`config.mk`:
```
export PLATFORM = asap7
export DESIGN_NAME = fifo_head_reader_flat
export DESIGN_NICKNAME = d
export VERILOG_FILES = /design/src/rtl/fifo_head_reader_if.sv /design/src/rtl/fifo_head_reader.sv /design/src/flat_wrapper.sv
export SDC_FILE = /design/constraint.sdc
export NUM_CORES = 1
export LEC_CHECK = 0
export BUFFER_PORTS_ARGS = -buffer_cell BUFx2_ASAP7_75t_R
export CAP_MARGIN = 20
export CORE_UTILIZATION = 55
export CORNER = BC
export CTS_CLUSTER_SIZE = 20
export DETAILED_ROUTE_END_ITERATION = 8
export HOLD_SLACK_MARGIN = 12.0
export PLACE_DENSITY = 0.72
export SLEW_MARGIN = 20
export SYNTH_ARGS = -nofsm -noshare
export SYNTH_HDL_FRONTEND = slang
export SYNTH_SLANG_ARGS = --single-unit
```
`constraint.sdc`:
```
# times in ps, capacitances in fF
create_clock -name clk -period 536 [get_ports clk]
set_input_delay 53.6 -clock clk [delete_from_list [all_inputs] [get_ports clk]]
set_output_delay 53.6 -clock clk [all_outputs]
set_load 3 [all_outputs]
```
`src/rtl/fifo_head_reader_if.sv`:
```
// Bundle of the write, read and status signals of fifo_head_reader.
// slave is the view taken by the ring itself; master is the view of the
// write-side producer and read-side consumer.
// Optional macro FIFO_HEAD_READER_COUNT_EN adds the registered count output.
interface fifo_head_reader_if #(
  parameter int WIDTH  = 6,
  parameter int DATA_W = 32
) ();
  localparam int CNT_W = $clog2(WIDTH + 1);

  logic              flush;
  logic              wr_en;
  logic [WIDTH-1:0]  wr_entry;
  logic [DATA_W-1:0] wr_data;
  logic              wr_err;
  logic [WIDTH-1:0]  valid_entry;
  logic              rd_valid;
  logic              rd_ready;
  logic [DATA_W-1:0] rd_data;
  logic [WIDTH-1:0]  rd_entry;
  logic              full;
  logic              empty;
`ifdef FIFO_HEAD_READER_COUNT_EN
  logic [CNT_W-1:0]  count;

  modport master (
    output flush, wr_en, wr_entry, wr_data, rd_ready,
    input  wr_err, valid_entry, rd_valid, rd_data, rd_entry, full, empty, count
  );
  modport slave (
    input  flush, wr_en, wr_entry, wr_data, rd_ready,
    output wr_err, valid_entry, rd_valid, rd_data, rd_entry, full, empty, count
  );
`else
  modport master (
    output flush, wr_en, wr_entry, wr_data, rd_ready,
    input  wr_err, valid_entry, rd_valid, rd_data, rd_entry, full, empty
  );
  modport slave (
    input  flush, wr_en, wr_entry, wr_data, rd_ready,
    output wr_err, valid_entry, rd_valid, rd_data, rd_entry, full, empty
  );
`endif
endinterface

```
`src/rtl/fifo_head_reader.sv`:
```
// Read side of the circular entry buffer: payload storage, occupancy vector
// and a one-hot head pointer that retires entries strictly in ring order.
// Writes land on a one-hot entry chosen by the write side; bad targets are
// dropped and flagged on wr_err one cycle later.
// Optional macro FIFO_HEAD_READER_COUNT_EN adds a registered occupancy count
// and a checker tying it to the occupancy vector.

`ifdef FIFO_HEAD_READER_COUNT_EN
// Checker: the running count must always equal the number of valid entries.
module fifo_head_reader_chk #(
  parameter int WIDTH = 6,
  parameter int CNT_W = 3
) (
  input logic             clk,
  input logic             rst,
  input logic [WIDTH-1:0] valid_entry,
  input logic [CNT_W-1:0] count
);
  function automatic logic [CNT_W-1:0] popcount(input logic [WIDTH-1:0] v);
    logic [CNT_W-1:0] ones;
    ones = {CNT_W{1'b0}};
    for (int i = 0; i < WIDTH; i++) begin
      ones = ones + {{(CNT_W-1){1'b0}}, v[i]};
    end
    return ones;
  endfunction

  a_count_matches: assert property (@(posedge clk) disable iff (rst)
    (count == popcount(valid_entry)))
    else $error("count %0d disagrees with valid_entry %b", count, valid_entry);
endmodule
`endif

module fifo_head_reader #(
  parameter int WIDTH  = 6,
  parameter int DATA_W = 32
) (
  input logic               clk,
  input logic               rst,
  fifo_head_reader_if.slave bus
);
  localparam int CNT_W = $clog2(WIDTH + 1);
  localparam logic [WIDTH-1:0] HEAD_INIT = {{(WIDTH-1){1'b0}}, 1'b1};

  // A target is usable only when exactly one bit is set.
  function automatic logic is_onehot(input logic [WIDTH-1:0] v);
    int unsigned ones;
    ones = 32'd0;
    for (int i = 0; i < WIDTH; i++) begin
      ones = ones + {31'd0, v[i]};
    end
    return (ones == 32'd1);
  endfunction

  logic [WIDTH-1:0]  valid_r;
  logic [WIDTH-1:0]  head_r;
  logic              wr_err_r;
  logic [DATA_W-1:0] mem_r [WIDTH];

  logic              pop_s;
  logic              wr_ok_s;
  logic              wr_drop_s;
  logic [WIDTH-1:0]  valid_nxt_s;
  logic [WIDTH-1:0]  head_nxt_s;
  logic [DATA_W-1:0] rd_data_s;

  // Next-state: pop at head and accepted write both use pre-edge occupancy,
  // so they can never hit the same entry.
  always_comb begin
    pop_s       = (|(valid_r & head_r)) & bus.rd_ready;
    wr_ok_s     = bus.wr_en & is_onehot(bus.wr_entry) & ~(|(bus.wr_entry & valid_r));
    wr_drop_s   = bus.wr_en & ~wr_ok_s;
    valid_nxt_s = valid_r;
    head_nxt_s  = head_r;
    if (pop_s) begin
      valid_nxt_s = valid_nxt_s & ~head_r;
      head_nxt_s  = {head_r[WIDTH-2:0], head_r[WIDTH-1]};
    end else begin
      valid_nxt_s = valid_nxt_s;
      head_nxt_s  = head_r;
    end
    if (wr_ok_s) begin
      valid_nxt_s = valid_nxt_s | bus.wr_entry;
    end else begin
      valid_nxt_s = valid_nxt_s;
    end
  end

  // Control state; reset and flush clear occupancy, head and the error pulse.
  always_ff @(posedge clk) begin
    if (rst || bus.flush) begin
      valid_r  <= {WIDTH{1'b0}};
      head_r   <= HEAD_INIT;
      wr_err_r <= 1'b0;
    end else begin
      valid_r  <= valid_nxt_s;
      head_r   <= head_nxt_s;
      wr_err_r <= wr_drop_s;
    end
  end

  // Payload storage; contents need no reset because valid bits gate them.
  always_ff @(posedge clk) begin
    for (int i = 0; i < WIDTH; i++) begin
      if (wr_ok_s && !bus.flush && !rst && bus.wr_entry[i]) begin
        mem_r[i] <= bus.wr_data;
      end
    end
  end

  // Head read mux: OR of entries selected by the one-hot head.
  always_comb begin
    rd_data_s = {DATA_W{1'b0}};
    for (int i = 0; i < WIDTH; i++) begin
      if (head_r[i]) begin
        rd_data_s = rd_data_s | mem_r[i];
      end else begin
        rd_data_s = rd_data_s;
      end
    end
  end

  assign bus.wr_err      = wr_err_r;
  assign bus.valid_entry = valid_r;
  assign bus.rd_valid    = |(valid_r & head_r);
  assign bus.rd_data     = rd_data_s;
  assign bus.rd_entry    = head_r;
  assign bus.full        = &valid_r;
  assign bus.empty       = ~(|valid_r);

`ifdef FIFO_HEAD_READER_COUNT_EN
  localparam logic [CNT_W-1:0] CNT_ONE = {{(CNT_W-1){1'b0}}, 1'b1};
  logic [CNT_W-1:0] count_r;

  // Occupancy count: +1 on accepted write, -1 on pop, unchanged on both.
  always_ff @(posedge clk) begin
    if (rst || bus.flush) begin
      count_r <= {CNT_W{1'b0}};
    end else begin
      case ({wr_ok_s, pop_s})
        2'b10:   count_r <= count_r + CNT_ONE;
        2'b01:   count_r <= count_r - CNT_ONE;
        default: count_r <= count_r;
      endcase
    end
  end

  assign bus.count = count_r;

  fifo_head_reader_chk #(.WIDTH(WIDTH), .CNT_W(CNT_W)) u_chk (
    .clk         (clk),
    .rst         (rst),
    .valid_entry (valid_r),
    .count       (count_r)
  );
`endif
endmodule
```
`src/flat_wrapper.sv`:
```
// flat-port wrapper written by rule: the top's interface ports become plain ports
module fifo_head_reader_flat 
#(
  parameter int WIDTH  = 6,
  parameter int DATA_W = 32
)
  (clk, rst, bus_flush, bus_wr_en, bus_wr_entry, bus_wr_data, bus_rd_ready, bus_wr_err, bus_valid_entry, bus_rd_valid, bus_rd_data, bus_rd_entry, bus_full, bus_empty);
  fifo_head_reader_if #(.WIDTH(WIDTH), .DATA_W(DATA_W)) bus_i ();
  input logic clk;
  input logic rst;
  input wire logic [$bits(bus_i.flush)-1:0] bus_flush;
  input wire logic [$bits(bus_i.wr_en)-1:0] bus_wr_en;
  input wire logic [$bits(bus_i.wr_entry)-1:0] bus_wr_entry;
  input wire logic [$bits(bus_i.wr_data)-1:0] bus_wr_data;
  input wire logic [$bits(bus_i.rd_ready)-1:0] bus_rd_ready;
  output wire logic [$bits(bus_i.wr_err)-1:0] bus_wr_err;
  output wire logic [$bits(bus_i.valid_entry)-1:0] bus_valid_entry;
  output wire logic [$bits(bus_i.rd_valid)-1:0] bus_rd_valid;
  output wire logic [$bits(bus_i.rd_data)-1:0] bus_rd_data;
  output wire logic [$bits(bus_i.rd_entry)-1:0] bus_rd_entry;
  output wire logic [$bits(bus_i.full)-1:0] bus_full;
  output wire logic [$bits(bus_i.empty)-1:0] bus_empty;
  assign bus_i.flush = bus_flush;
  assign bus_i.wr_en = bus_wr_en;
  assign bus_i.wr_entry = bus_wr_entry;
  assign bus_i.wr_data = bus_wr_data;
  assign bus_i.rd_ready = bus_rd_ready;
  assign bus_wr_err = bus_i.wr_err;
  assign bus_valid_entry = bus_i.valid_entry;
  assign bus_rd_valid = bus_i.rd_valid;
  assign bus_rd_data = bus_i.rd_data;
  assign bus_rd_entry = bus_i.rd_entry;
  assign bus_full = bus_i.full;
  assign bus_empty = bus_i.empty;
  fifo_head_reader #(.WIDTH(WIDTH), .DATA_W(DATA_W)) u_core (.clk(clk), .rst(rst), .bus(bus_i));
endmodule
```
# Word level (Yosys, flattened, before mapping)
# Memory sizes are Yosys's and may differ from the RTL's.
# Cells that the tools add are included.
[word_totals] in_bits=43 mem_count=1 output_inout_bits=48 register_bits=13 wordCells=82 ram_bits=192
[memory_table] memory="u_core.mem_r" words=6 word_bits=32 read_ports=6 rd_clocked_by_memory_dff=0 write_ports=1 line="fifo_head_reader.sv:58" text="logic [DATA_W-1:0] mem_r [WIDTH];"
[op_classes] mux=35 add_sub_neg=5 bitwise=17 n_eq_ne=1 n_reduce_logical=20
[ops] operator="2-to-1 mux 32 bit" n=11
[ops] operator="bitwise OR 32 bit" n=5
[ops] operator="OR reduction 32 bit" n=5
[ops] operator="adder 32 x 1 -> 32 bit" n=4
[ops] operator="== test 32 x 1 -> 1 bit, second input constant" n=1
[ops] operator="bitwise AND 6 bit" n=3
[ops] operator="OR reduction 6 bit" n=3
[ops] operator="2-to-1 mux 1 bit" n=17
[ops] operator="2-to-1 mux 3 bit" n=5
[ops] operator="2-to-1 mux 6 bit" n=2
[ops] operator="logical AND 1 bit" n=8
[ops] operator="NOT 6 bit" n=1
[ops] operator="bitwise OR 6 bit" n=1
[ops] operator="AND reduction 6 bit" n=1
[ops] operator="bitwise AND 1 bit" n=4
[ops] operator="NOT 1 bit" n=3
[ops] operator="adder 1 x 1 -> 2 bit" n=1
[ops] operator="logical NOT 1 bit" n=2
[ops] operator="logical OR 1 bit" n=1

# Depth between registers and ports, before layout
# Gate-level depths: netlist (run 1).
[logic_depth] depth_word=19 ltp_mapped=8 depth_no_buf=5

# Worst setup path before layout (run 1)
# No wires, ideal clock.
[synth_timing] path_kind="input to register" start="in bus_wr_entry[2]" end="mem u_core.mem_r[5][10]" setup_ps=7.0 path_buffers=2 t_required_ps=529.0 stages=7 slack_ps=319.4 arrival_time_ps=209.6 path_cell_list="OR2x2 -> MAJx2 -> OR4x1 -> BUFx6f -> OR4x2 -> BUFx6f -> OA21x2"
[synth_via] elab_chain_cells=18 elab_cells_between_ends=49 classes_between="4 x add/sub; 1 x eq/ne; 26 x mux; 4 x bitwise; 14 x reduce/logical"
[synth_rtl] item="from (decl)" line="flat_wrapper.sv:13" text="input wire logic [$bits(bus_i.wr_entry)-1:0] bus_wr_entry;"
[synth_rtl] item="adder 32 x 1 -> 32 bit (4 in series)" line="fifo_head_reader.sv:50" text="ones = ones + {31'd0, v[i]};"
[synth_rtl] item="== test 32 x 1 -> 1 bit" line="fifo_head_reader.sv:52" text="return (ones == 32'd1);"
[synth_rtl] item="bitwise AND 1 bit (2 in series)" line="fifo_head_reader.sv:71" text="wr_ok_s = bus.wr_en & is_onehot(bus.wr_entry) & ~(|(bus.wr_entry & valid_r));"
[synth_rtl] item="logical AND 1 bit (3 in series)" line="fifo_head_reader.sv:105" text="if (wr_ok_s && !bus.flush && !rst && bus.wr_entry[i]) begin"
[synth_rtl] item="2-to-1 mux 1 bit" line="fifo_head_reader.sv:105"
[synth_rtl] item="2-to-1 mux 1 bit (implied by the code)" line="fifo_head_reader.sv:106" text="mem_r[i] <= bus.wr_data;"
[synth_rtl] item="OR reduction 32 bit (no line)"
[synth_rtl] item="2-to-1 mux 3 bit (no line) / 2-to-1 mux 1 bit (equally long branches) (5 in series)"
[synth_rtl] item="to (decl)" line="fifo_head_reader.sv:58"
# Parallel ways exist; a longest one is shown, timed or not.

# Final worst setup path (run 1)
[layout_timing] start="reg u_core.head_r[2], in the netlist u_core.bus.rd_entry[2]" end="out bus_rd_data[25]"
[layout_via] elab_chain_cells=7
[layout_rtl] item="from (decl)" line="fifo_head_reader.sv:56" text="logic [WIDTH-1:0] head_r;"
[layout_rtl] item="from (signal assigned)" line="fifo_head_reader.sv:97" text="head_r <= head_nxt_s;"
[layout_rtl] item="2-to-1 mux 32 bit (*)" line="fifo_head_reader.sv:115" text="if (head_r[i]) begin"
[layout_rtl] item="bitwise OR 32 bit" line="fifo_head_reader.sv:116" text="rd_data_s = rd_data_s | mem_r[i];"
[layout_rtl] item="2-to-1 mux 32 bit (*)" line="fifo_head_reader.sv:115"
[layout_rtl] item="bitwise OR 32 bit" line="fifo_head_reader.sv:116"
[layout_rtl] item="2-to-1 mux 32 bit (*)" line="fifo_head_reader.sv:115"
[layout_rtl] item="bitwise OR 32 bit" line="fifo_head_reader.sv:116"
[layout_rtl] item="2-to-1 mux 32 bit (*)" line="fifo_head_reader.sv:115"
[layout_rtl] item="to (decl)" line="flat_wrapper.sv:19" text="output wire logic [$bits(bus_i.rd_data)-1:0] bus_rd_data;"
# Mark *: on every way between the ends. The rest lies on a longest branch, timed or not.

==> results, run 1 <==
- The smallest clock period supported by the final layout is computed as 334 ps.
- The category of the worst setup path launch point is a flip-flop.
- The final routed wirelength across all metal layers is 2940 µm.
- The clock insertion delay at the later pin of the skew report is 71 ps.
- The critical path contains buffers and inverters numbering 2 combined.
- Detailed routing inserted a total of 9851 vias.
- The reported leakage power is ~90 nW.
- Once layout is complete, the utilization of the core stands at 0.603.
- The pin count of the biggest net entering global routing is 75.
- The combinational family with the most area after synthesis is compound AO/OA/AOI/OAI gates.
- The synthesized area divided by synthesized cell count is ~0.13 µm².
- The die outline area is ~320 µm².
- The required time reported for the critical path endpoint is 482 ps.
- In the global route stage, M2 resource usage came out at 0.270.
- The antenna diode count is 0.
- The achievable clock frequency is 3000 MHz.
- The worst voltage drop across the vdd grid is about 3.8 mV.
- The filler cells instantiated in the layout total between 1000 and 1500.
- The region available for standard cell placement spans approximately 250 µm².
- The number of nets handed over by synthesis was 1132.
- The number of buffers on the longest clock path is 3.
- For this run, the leading register cell type out of synthesis is DFFHQNx1.
- Setup repair after global routing left no endpoint under its margin.
- Counting flops with an async set or reset pin after synthesis yields a share of 0.
- Of the total synthesized cell area, the portion taken by AND, OR, NAND and NOR gates is 0.0728.
- The M3 usage is 0.230.
- The signal on the critical path passes through INVx1, AO22x1, OR3x1, BUFx2.
- The die is 17.8 µm wide.
- Among cell families on the critical path, the largest total delay comes from buffers and inverters.
- The xor/xnor cell area share of the yosys netlist is 0.00246.
- The library cell used as clock root buffer is BUFx4.
- The unique cell type count in the Yosys netlist is 32.
- Routability-driven placement finished with a final weighted congestion of about 0.53.
- Of the available clock period, the critical path in the final layout requires 0.623.
- The total CTS buffers is 24.
- After detailed routing, the number of remaining DRC violations is 0.
- The starting utilization of the core area is 0.555.
- Leaving out fill and tap cells, the most frequent cell in the layout is INVx1.
- Clock-pin slew was measured on the worst setup and hold paths at 13 ps.
- The via count of the first global-routing pass is 9248.
- In the layout the commonest cells are INVx1 (209), DFFHQNx1 (205), OA21x2 (193).
- The global-route congestion overflow total is 0.
- Setup violations remaining at the end of the flow were counted as 0.
- The class of the tightest hold or removal check is input pin to flip-flop.
- The path type of the worst setup path is flip-flop to output pin.
- The final total negative setup slack is 0 ps.
- In the synthesized netlist, the number of instances is 1089.
- The max capacitance violation total is 0.
- CTS built an H-tree with a depth of 1.
- For this run, the total global-route usage over all layers was measured as 0.111.
- The remaining max-slew budget at the tightest pin is 0.351.
- The compound-cell area share of the yosys netlist was 0.364.
- The adder-cell share of the synthesized area is 0.00192.
- For this run, the number of Yosys warnings is 1.
- The average routed wire per standard cell is 2.27 µm.
- Of the cells placed in the final design, the portion with a size suffix greater than 1 is 0.334.
- The number of detailed-routing iterations run before antenna repair is 4.
- The row count is between 50 and 60.
- Of all nets on the critical path, the largest fanout is 35.
- The floorplan step set the die height to 17.8 µm.
- The run finished with clean final reports.
- The part of the Yosys area used for sequential elements is 0.438.
- The worst endpoint data arrival time is 280 ps.
- The hold violation count in the final report is 0.
- In this design, the stage delay of the slowest critical-path cell is 73 ps.
- In the global route stage, M4 resource usage came out at 0.0242.
- The per-cell via count in the routed design is 7.60.
- The max-slew violation count is 0.
- Once the clock tree was built, the setup fixing pass inserted 0 buffers.
- The final HPWL from detailed placement is 1640 µm.
- The actual transition at the worst max-transition pin is about 210 ps.
- The critical path endpoint category is an output pin.
- The first-pass GRT wire length is 4670 µm.
- The TritonCTS clock tree is done.
- The worst-case setup slack after placement is ~160 ps.
- After synthesis the cells add up to 137 µm².
- Compared with the post-synthesis result, the final layout area differs by 8.63%.
- The most used routing layer in global routing is M2.
- At the end of the flow, the number of nets in the layout was 1207.
- The count of port buffers added during placement is 90.
- The total I/O pin count is 91.
- Among all stages on the critical path, the largest delay is contributed by INVx1.
- The ratio of total power to cell area is 11100 nW/µm².
- The residual antenna-violating net count after detailed routing is 0.
- On the final layout, the worst clock skew is 5.30 ps.
- Once routing completed, OpenROAD measured the worst setup slack at 202 ps.
- The clock net in this run drives a total of between 200 and 250 sinks.
- The iteration-0 DRC count of the detailed router is just over 200.
- The number of synthesized register bits is around 210.
tightest hold or removal path, delay by kind of cell:
kind,cells,cell delay (ps)
AOI/OAI and AO/OA,1,17
buffers and inverters,2,27
flip-flops by register name, indices dropped and copies added (netlist names):
signal,count
u_core.mem_r,192
u_core.bus.rd_entry,6
u_core.bus.valid_entry,6
u_core.bus.wr_err,1
path summary, 6_finish.rpt:
kind                            slack, ps                 startpoint  depth (start not counted)                   to
worst max-delay path                  202     u_core.bus.rd_entry[2]                          4      bus_rd_data[25]
worst min-delay path                   15            bus_wr_data[27]                          3  u_core.mem_r[3][27]
worst max register to register        206  u_core.bus.valid_entry[2]                          5  u_core.mem_r[2][13]
worst min register to register         46         u_core.mem_r[2][4]                          2   u_core.mem_r[2][4]
where the power goes:
| group | total [mW] | switching, mW | internal [mW] |
|---|---|---|---|
| clock network | 0.461 | 0.203 | 0.257 |
| registers | 0.791 | 0.0296 | 0.761 |
| logic | 0.399 | 0.170 | 0.229 |
area by class of cell:
type	count	area, µm²	share of cell area
Inverter	213	9.37	0.0632
Timing Repair Buffer	131	9.68	0.0653
Clock buffer	43	5.82	0.0392
Tap cell	116	3.38	0.0228
Sequential cell	205	59.8	0.403
Multi-Input combinational cell	589	60.3	0.406
cells by family (layout without fill, tap and decap cells):
kind of cell	count (synthesis)	in the layout
AND/OR/NAND/NOR	107	107
XOR/XNOR	2	2
buffers and inverters	295	387
adder cells (fa/ha/maj)	2	2
AO/OA/AOI/OAI	478	478
flip-flops	205	205
synth_stat cells, types with 3 or more instances:
library cell / number / area share
INVx1: 209 / 0.067
DFFHQNx1: 205 / 0.44
OA21x2: 193 / 0.14
AO21x1: 168 / 0.11
AO22x1: 98 / 0.094
OR3x1: 66 / 0.042
BUFx2: 61 / 0.033
BUFx6f: 13 / 0.014
NAND2x1: 8 / 0.0051
AND3x1: 6 / 0.0038
AND4x1: 6 / 0.0045
BUFx3: 6 / 0.0038
OA211x2: 6 / 0.0051
AOI21x1: 5 / 0.0043
OR3x4: 5 / 0.0048
OR4x2: 5 / 0.0043
INVx2: 4 / 0.0017
NOR2x1: 3 / 0.0019
OAI22x1: 3 / 0.0032
OR2x2: 3 / 0.0019
layer usage:
metal / wire length [µm] / up-vias
M1: - / 3839
M2: 1180 / 5378
M3: 1420 / 557
M4: 275 / 77
M5: 65 / 0
M6: 0 / 0
M7: 0 / -
metrics by stage:
step | std cells | cell area, µm² | total power, mW | hold slack [ps]
3_5_place_dp | 1218 | 140 | 1.20 | 45.5
4_1_cts | 1295 | 148 | 1.65 | 13.3
5_1_grt | 1297 | 148 | 1.70 | 12.0
6_report | 1297 | 148 | 1.65 | 15.3
3_3_place_gp | 1218 | 140 | 1.20 | 45.7
2_1_floorplan | 1089 | 137 | 1.15 | 44.6
repair_timing:
action                                 4_1_cts  5_1_grt
setup endpoints to repair                    0        0
hold buffers                                34        2
endpoints found under the hold margin      164        4
gates resized for setup                      0        0
Note: power is estimated with default switching activity, not from simulation.
==> run 2: changes to the inputs <==
--- a/config.mk
+++ b/config.mk
@@ -7,12 +7,12 @@
 export LEC_CHECK = 0
 export BUFFER_PORTS_ARGS = -buffer_cell BUFx2_ASAP7_75t_R
 export CAP_MARGIN = 20
-export CORE_UTILIZATION = 55
+export CORE_UTILIZATION = 54
 export CORNER = BC
 export CTS_CLUSTER_SIZE = 20
 export DETAILED_ROUTE_END_ITERATION = 8
 export HOLD_SLACK_MARGIN = 12.0
-export PLACE_DENSITY = 0.72
+export PLACE_DENSITY = 0.74
 export SLEW_MARGIN = 20
 export SYNTH_ARGS = -nofsm -noshare
 export SYNTH_HDL_FRONTEND = slang
==> constraint.sdc (replaced) <==
# times in ps, capacitances in fF
create_clock -name clk -period 290 [get_ports clk]
set_input_delay 29 -clock clk [delete_from_list [all_inputs] [get_ports clk]]
set_output_delay 29 -clock clk [all_outputs]
set_load 3 [all_outputs]
==> run 2 against run 1 <==
Against the previous run:
- largest cell class unchanged
- cell count increased by 11%
- sequential share of layout area shrank 2.9 points
- worst hold slack improved by 0.19 ps
- highest routed layer unchanged
- via count grew 8.6%
- clock-buffer cell count fell by 1
- flip-flop and latch count stayed put
- register-to-register slack worse by 200 ps
- die area is 1.6% higher
- design area up 7.8%
==> results, run 2 (synthesis gave the netlist of run 1 again) <==
- The max capacitance violation total is 0.
- The per-cell via count in the routed design is 7.43.
- The path type of the worst setup path is flip-flop to flip-flop.
- Broken down by cell family, the worst path's largest delay share belongs to compound AO/OA/AOI/OAI gates.
- Dividing the detail-routed wire length by the instance count gives ~2.2 µm.
- The net switching fraction of the power is 0.249.
- The internal power of the cells totals 2.37 mW.
- The pin count of the biggest net entering global routing is 109.
- The residual antenna-violating net count after detailed routing is 0.
- The total I/O pin count is 91.
- In this run the post-CTS setup repair buffer count came out at 0.
- The proportion of layout cells with a drive suffix above 1 is 0.406.
- The final routed wirelength across all metal layers is around 3200 µm.
- The fraction of the cycle the final worst path needs is 0.963.
- The required time reported for the critical path endpoint is ~350 ps.
- In this run the worst path has a maximum fanout of 108.
- The number of clock buffers added by TritonCTS is 25.
- The number of cells on the worst reg-to-reg path is 7.
- The number of antenna diodes in the final layout is 0.
- The minimum clock period after layout is around 280 ps.
- The final net count is 1349.
- The slowest stage cell on the critical path is DFFHQNx1.
- The critical path endpoint category is a flip-flop.
- The number of clock sinks seen by CTS is 205.
- On the worst path, the slowest cell contributes a delay of 49 ps.
- In this run the critical register-to-register path is captured at u_core.mem_r[3][19].
- The max-slew violation count was 0.
- The number of detailed-routing iterations run before antenna repair is 4.
- The die outline area is 320 µm².
- The HPWL after detailed placement is 1810 µm.
- Counting instances, the worst hold path has a depth of 5.
- Setup repair after global routing left no endpoint under its margin.
- On the final layout, the worst hold slack is 15.5 ps.
- The TritonCTS clock tree is done.
- The worst setup path startpoint is u_core.bus.valid_entry[2].
- The part of the power in registers is 0.463.
- After detailed routing, the number of remaining DRC violations is 0.
- The class of the tightest hold or removal check is input pin to flip-flop.
- The first global-routing pass estimated 4990 µm of wire.
- The weighted congestion reported at the end of routability-driven placement is 0.548.
- The top cell types in the final layout, fill and taps aside, are BUFx2 (256), INVx1 (208), DFFHQNx1 (205).
- The startpoint identified for the worst hold timing path is bus_wr_data[27].
- Across the routed clock network, the largest skew measured is 5.31 ps.
- The register-to-register path setup slack is 11 ps.
- Clock latency on the worst-skew pair, taken at its later pin, is between 70 and 80 ps.
- The path with the worst hold slack has its endpoint at u_core.mem_r[3][27].
- VDD sags by at most 8.84 mV.
- The reported leakage power is around 100 nW.
- Dividing total power by cell area gives a power density of 19700 nW/µm².
- The flip-flop count of the largest register after layout is about 190.
- The actual transition at the worst max-transition pin is 209 ps.
- For this run, the number of standard cells in the final layout without fillers is about 1400.
- The global-route congestion overflow total is 0.
- The portion of total power attributed to the clock network is 0.281.
- The count of port buffers added during placement is 90.
- From bottom edge to top edge, the die measures about 18 µm.
- The total area inside the core boundary comes to approximately 250 µm².
- The number of setup violations in the final report is 0.
- The flow ran to the end, and the final reports show no timing, DRC or antenna violations.
- The hold violation count in the final report was 0.
- The fraction of power consumed by combinational cells is 0.256.
- The clock passes through at most 3 buffers.
- The area growth from synthesis to layout is 17.1%.
- The number of buffer and inverter stages on the critical path is 3.
- Counting flops per register, the top entry is u_core.mem_r.
- The depth of the CTS H-tree is 1.
- The detailed router finished its first iteration with 208 violations.
- The row count is 58.
- In the final timing run, aggregate negative setup slack is 0 ps.
- The category of the worst setup path launch point is a flip-flop.
- The via count of the first global-routing pass came to 9823.
- CTS placed an instance of BUFx4 at the clock tree root.
- The most numerous cell type found on the critical path is OA21x2.
- The remaining max-slew budget at the tightest pin is 0.348.
- The routed layout has between 10000 and 15000 vias.
- The width of the chip is approximately 18 µm.
- For this configuration, the core starts out at a cell density of 0.551.
- For this design the total switching power over the nets is between 0.7 and 0.8 mW.
- The worst endpoint data arrival time is 343 ps.
- The cell count after placement is 1238.
- The global-route usage over all layers is 0.119.
- The startpoint of the lowest-slack register-to-register path is u_core.bus.valid_entry[2].
- The clock transition time at the flip-flop clock pins of the worst setup and hold paths is 13 ps.
- The achievable clock frequency is 3580 MHz.
- Walking the worst path, the cells encountered are INVx1, OA21x2, AOI221x1, BUFx24, AO21x1, OA21x2, BUFx2.
- The library cell used most frequently in the layout, excluding fill and tap cells, is BUFx2.
run 2: layer usage:
layer | track usage | vias to the layer above | wire [µm]
M3 | 0.241 | 753 | 1560
M4 | 0.0267 | 82 | 403
M1 | - | 4121 | -
M6 | 0 | 0 | 0
M5 | 0.0193 | 0 | 74
M7 | 0 | - | 0
M2 | 0.290 | 5741 | 1170
run 2: worst max path at each step:
stage / end / depth (start not counted)
final: u_core.mem_r[3][19] / 7
after global routing: bus_rd_data[16] / 5
after CTS: bus_rd_data[31] / 5
after detailed placement: u_core.mem_r[5][17] / 6
after global placement: u_core.mem_r[5][17] / 6
after floorplan: u_core.mem_r[5][10] / 7
run 2: worst min-delay path, delay by kind of cell:
family | cells | cell delay (ps)
AOI/OAI and AO/OA | 1 | 17
buffers and inverters | 4 | 50
run 2: timing repair:
action,CTS,global route
setup endpoints to repair,0,13
hold endpoints to repair,205,11
gates resized for setup,0,1
hold buffers,151,6
run 2: layout make-up:
| cell class | instances | area (µm²) |
|---|---|---|
| Timing Repair Buffer | 272 | 21.0 |
| Multi-Input combinational cell | 589 | 60.3 |
| Fill cell | 1387 | 87.9 |
| Clock inverter | 2 | 0.190 |
| Sequential cell | 205 | 59.8 |
| Tap cell | 116 | 3.38 |
| Inverter | 213 | 9.39 |
| Clock buffer | 42 | 5.86 |
run 2: power groups by stage:
| stage | sequential (mW) | combinational (mW) | clock (mW) |
|---|---|---|---|
| after global placement | 1.49 | 0.728 | 0 |
| after global routing | 1.47 | 0.846 | 0.920 |
| after detailed placement | 1.49 | 0.734 | 0 |
| after floorplan | 1.49 | 0.631 | 0 |
| after CTS | 1.46 | 0.804 | 0.888 |
| final | 1.46 | 0.809 | 0.886 |
run 2: stage by stage:
| step | utilization | area, µm² | worst slack (ps) | power [mW] |
|---|---|---|---|---|
| CTS | 0.643 | 159 | 6.24 | 3.15 |
| finish | 0.645 | 160 | 10.8 | 3.16 |
| floorplan | - | 137 | 75.2 | 2.12 |
| detailed placement | 0.575 | 142 | 31.9 | 2.23 |
| global route | 0.645 | 160 | 3.67 | 3.23 |
| global placement | 0.575 | 142 | 33.8 | 2.22 |
==> run 3: changes to the inputs <==
--- a/config.mk
+++ b/config.mk
@@ -7,12 +7,12 @@
 export LEC_CHECK = 0
 export BUFFER_PORTS_ARGS = -buffer_cell BUFx2_ASAP7_75t_R
 export CAP_MARGIN = 20
-export CORE_UTILIZATION = 54
+export CORE_UTILIZATION = 55
 export CORNER = BC
 export CTS_CLUSTER_SIZE = 20
 export DETAILED_ROUTE_END_ITERATION = 8
 export HOLD_SLACK_MARGIN = 12.0
-export PLACE_DENSITY = 0.74
+export PLACE_DENSITY = 0.72
 export SLEW_MARGIN = 20
 export SYNTH_ARGS = -nofsm -noshare
 export SYNTH_HDL_FRONTEND = slang
==> constraint.sdc (replaced) <==
# times in ps, capacitances in fF
create_clock -name clk -period 300 [get_ports clk]
set_input_delay 30 -clock clk [delete_from_list [all_inputs] [get_ports clk]]
set_output_delay 30 -clock clk [all_outputs]
set_load 3 [all_outputs]
==> run 3 against run 2 <==
Against the previous run:
- via count fell by 0.77%
- wire length fell by 2.4%
- clock-buffer cell count did not move
- sequential share of layout area rose by 0.27 points
- clock skew fell by 2.1 ps
- fmax fell by 1.9%
- combinational power fell by 4.6%
- critical path type unchanged
- largest cell class unchanged
==> results, run 3 (synthesis gave the netlist of run 1 again) <==
- The flow ran to the end, and the final reports show no timing, DRC or antenna violations.
- The achievable clock frequency is 3510 MHz.
- Max-cap violations in this run came to 0.
- The die outline area is 315 µm².
- The final net count is 1339.
- For this block, the via count after detailed routing is about 11000.
- The global-route usage over all layers is 0.118.
- The max-slew violation count is 0.
- The residual antenna-violating net count after detailed routing is 0.
- The category of the worst setup path launch point is a flip-flop.
- The tightest min-delay check is of the input pin to flip-flop type.
- TritonCTS built the clock tree.
- In the layout the commonest cells are BUFx2 (248), INVx1 (208), DFFHQNx1 (205).
- In the final layout, the share of cells above drive strength 1 is 0.401.
- The remaining max-slew budget at the tightest pin is 0.233.
- In this run the critical register-to-register path is captured at u_core.mem_r[1][15].
- Of all nets on the critical path, the largest fanout is between 80 and 90.
- The flip-flop count of the largest register after layout is ~190.
- The worst-case IR drop observed on VDD is 7.29 mV.
- Prior to clock tree synthesis, the placed netlist has a worst setup slack of 39.9 ps.
- The final routed wirelength across all metal layers is 3140 µm.
- Across all hold checks on the routed design, the worst slack comes to 14.8 ps.
- CTS placed an instance of BUFx4 at the clock tree root.
- The row count is 58.
- The height of the chip is 17.8 µm.
- The number of post-CTS setup repair buffers is 0.
- Once routing completed, OpenROAD measured the worst setup slack at ~15 ps.
- The startpoint of the lowest-slack register-to-register path is u_core.bus.valid_entry[2].
- Clock-pin slew was measured on the worst setup and hold paths at around 12 ps.
- For the pin with the worst max-slew slack, the measured transition is between 200 and 250 ps.
- The worst endpoint data arrival time is 350 ps.
- The destination of the worst hold path is u_core.bus.valid_entry[2].
- The HPWL after detailed placement is between 1500 and 2000 µm.
- The worst setup path is of the flip-flop to flip-flop kind.
- For the worst setup path, the data required time is 365 ps.
- After detailed routing, the number of vias per cell comes to 7.43.
- Setup violations remaining at the end of the flow were counted as 0.
- The via count of the first global-routing pass is 9791.
- The worst register-to-register path has a setup slack of 15 ps.
- The clock arrives with ~3.2 ps of skew.
- The critical path endpoint category is a flip-flop.
- The starting utilization of the core area is 0.555.
- The filler cells instantiated in the layout total 1379.
- The area overhead of the layout relative to synthesis is 16.3%.
- The region available for standard cell placement spans 246 µm².
- The number of detailed-routing iterations run before antenna repair is 4.
- The total I/O pin count is 91.
- After detailed routing, the wire length on M2 is between 1000 and 1500 µm.
- Buffers inserted during clock tree synthesis total 24.
- Setup repair after global routing left no endpoint under its margin.
- At the later pin of the worst-skew pair, clock insertion delay measures 70 ps.
- The hold violation count in the final report is 0.
- Adding up every negative setup slack in the final design gives 0 ps.
- The worst hold path stage count is 6.
- The die is 17.8 µm wide.
- Entering global routing, the biggest net connects between 80 and 90 pins.
- In this run the deepest clock path goes through 3 buffers.
- The startpoint of the most critical hold path is bus_wr_entry[2].
- The iteration-0 DRC count of the detailed router is 221.
- The first-pass GRT wire length is 4890 µm.
- Leaving out fill and tap cells, the most frequent cell in the layout is BUFx2.
- The reported leakage power is roughly 100 nW.
- The register with the most flip-flops in the final layout is u_core.mem_r.
- The critical path starts at u_core.bus.valid_entry[2].
- For the worst flop-to-flop path, the logic depth is 7.
- The global-route congestion overflow total is 0.
- The final core area utilization is 0.645.
- The average routed wire per standard cell is 2.20 µm.
- During placement, the flow inserted port buffers numbering 90.
- Detailed routing placed a total of 1540 µm of wire on M3.
- The number of clock sinks seen by CTS is 205.
- The antenna diode count is 0.
- For this design the ratio of total power to cell area is ~19000 nW/µm².
- The fraction of the cycle the final worst path needs is 0.948.
- The weighted congestion reported at the end of routability-driven placement is 0.534.
- The depth of the CTS H-tree is 1.
- The smallest clock period supported by the final layout is computed as 285 ps.
- The count of unresolved DRC violations after routing is 0.
- After detailed routing, the M4 layer carries 363 µm of wire.
-- run 3: cell count changes in the layout (fill, tap and decap cells not counted), sizes merged --
cell  delta
INV      -2
BUF      -9
-- run 3: timing repair --
action	4_1_cts	5_1_grt
hold buffers	149	0
hold endpoints to repair	200	0
resized for setup	1	0
setup endpoints to repair	6	0
-- run 3: area by class of cell --
class,instances,area [µm²],area share
Clock buffer,42,5.86,0.0369
Inverter,213,9.39,0.0592
Multi-Input combinational cell,589,60.3,0.380
Sequential cell,205,59.8,0.377
Tap cell,116,3.38,0.0213
Timing Repair Buffer,263,20.0,0.126
-- run 3: metal layers --
metal	vias up	part of all wire	global-route usage
M6	0	0	0
M1	4100	-	-
M2	5754	0.37	0.281
M7	-	0	0
M4	79	0.12	0.0228
M3	682	0.49	0.248
M5	0	0.020	0.0181
-- run 3: through the flow --
step	cell area, µm²	std cells	total power, mW
2_1_floorplan	137	1089	2.05
3_3_place_gp	142	1237	2.14
3_5_place_dp	142	1237	2.15
4_1_cts	159	1428	3.02
5_1_grt	159	1428	3.10
6_report	159	1428	3.02
-- run 3: worst max path at each step --
stage / end / depth (start not counted) / slack [ps]
after floorplan: u_core.mem_r[5][10] / 7 / 85
after global placement: u_core.mem_r[4][17] / 6 / 42
after detailed placement: u_core.mem_r[4][17] / 6 / 40
after CTS: bus_rd_data[20] / 5 / 18
after global routing: bus_rd_data[20] / 5 / 11
final: u_core.mem_r[1][15] / 7 / 15
-- run 3: critical path, cell delays in order, from the launching register on --
cell and delay, ps:
DFFHQNx1 48, INVx1 16, OA21x2 21, AOI221x1 18, BUFx6f 29, AO21x1 45
OA21x2 14, BUFx2 13
-- run 3: power by group --
group          internal, mW  switching, mW
sequential             1.36         0.0532
clock                 0.470          0.366
combinational         0.453          0.319
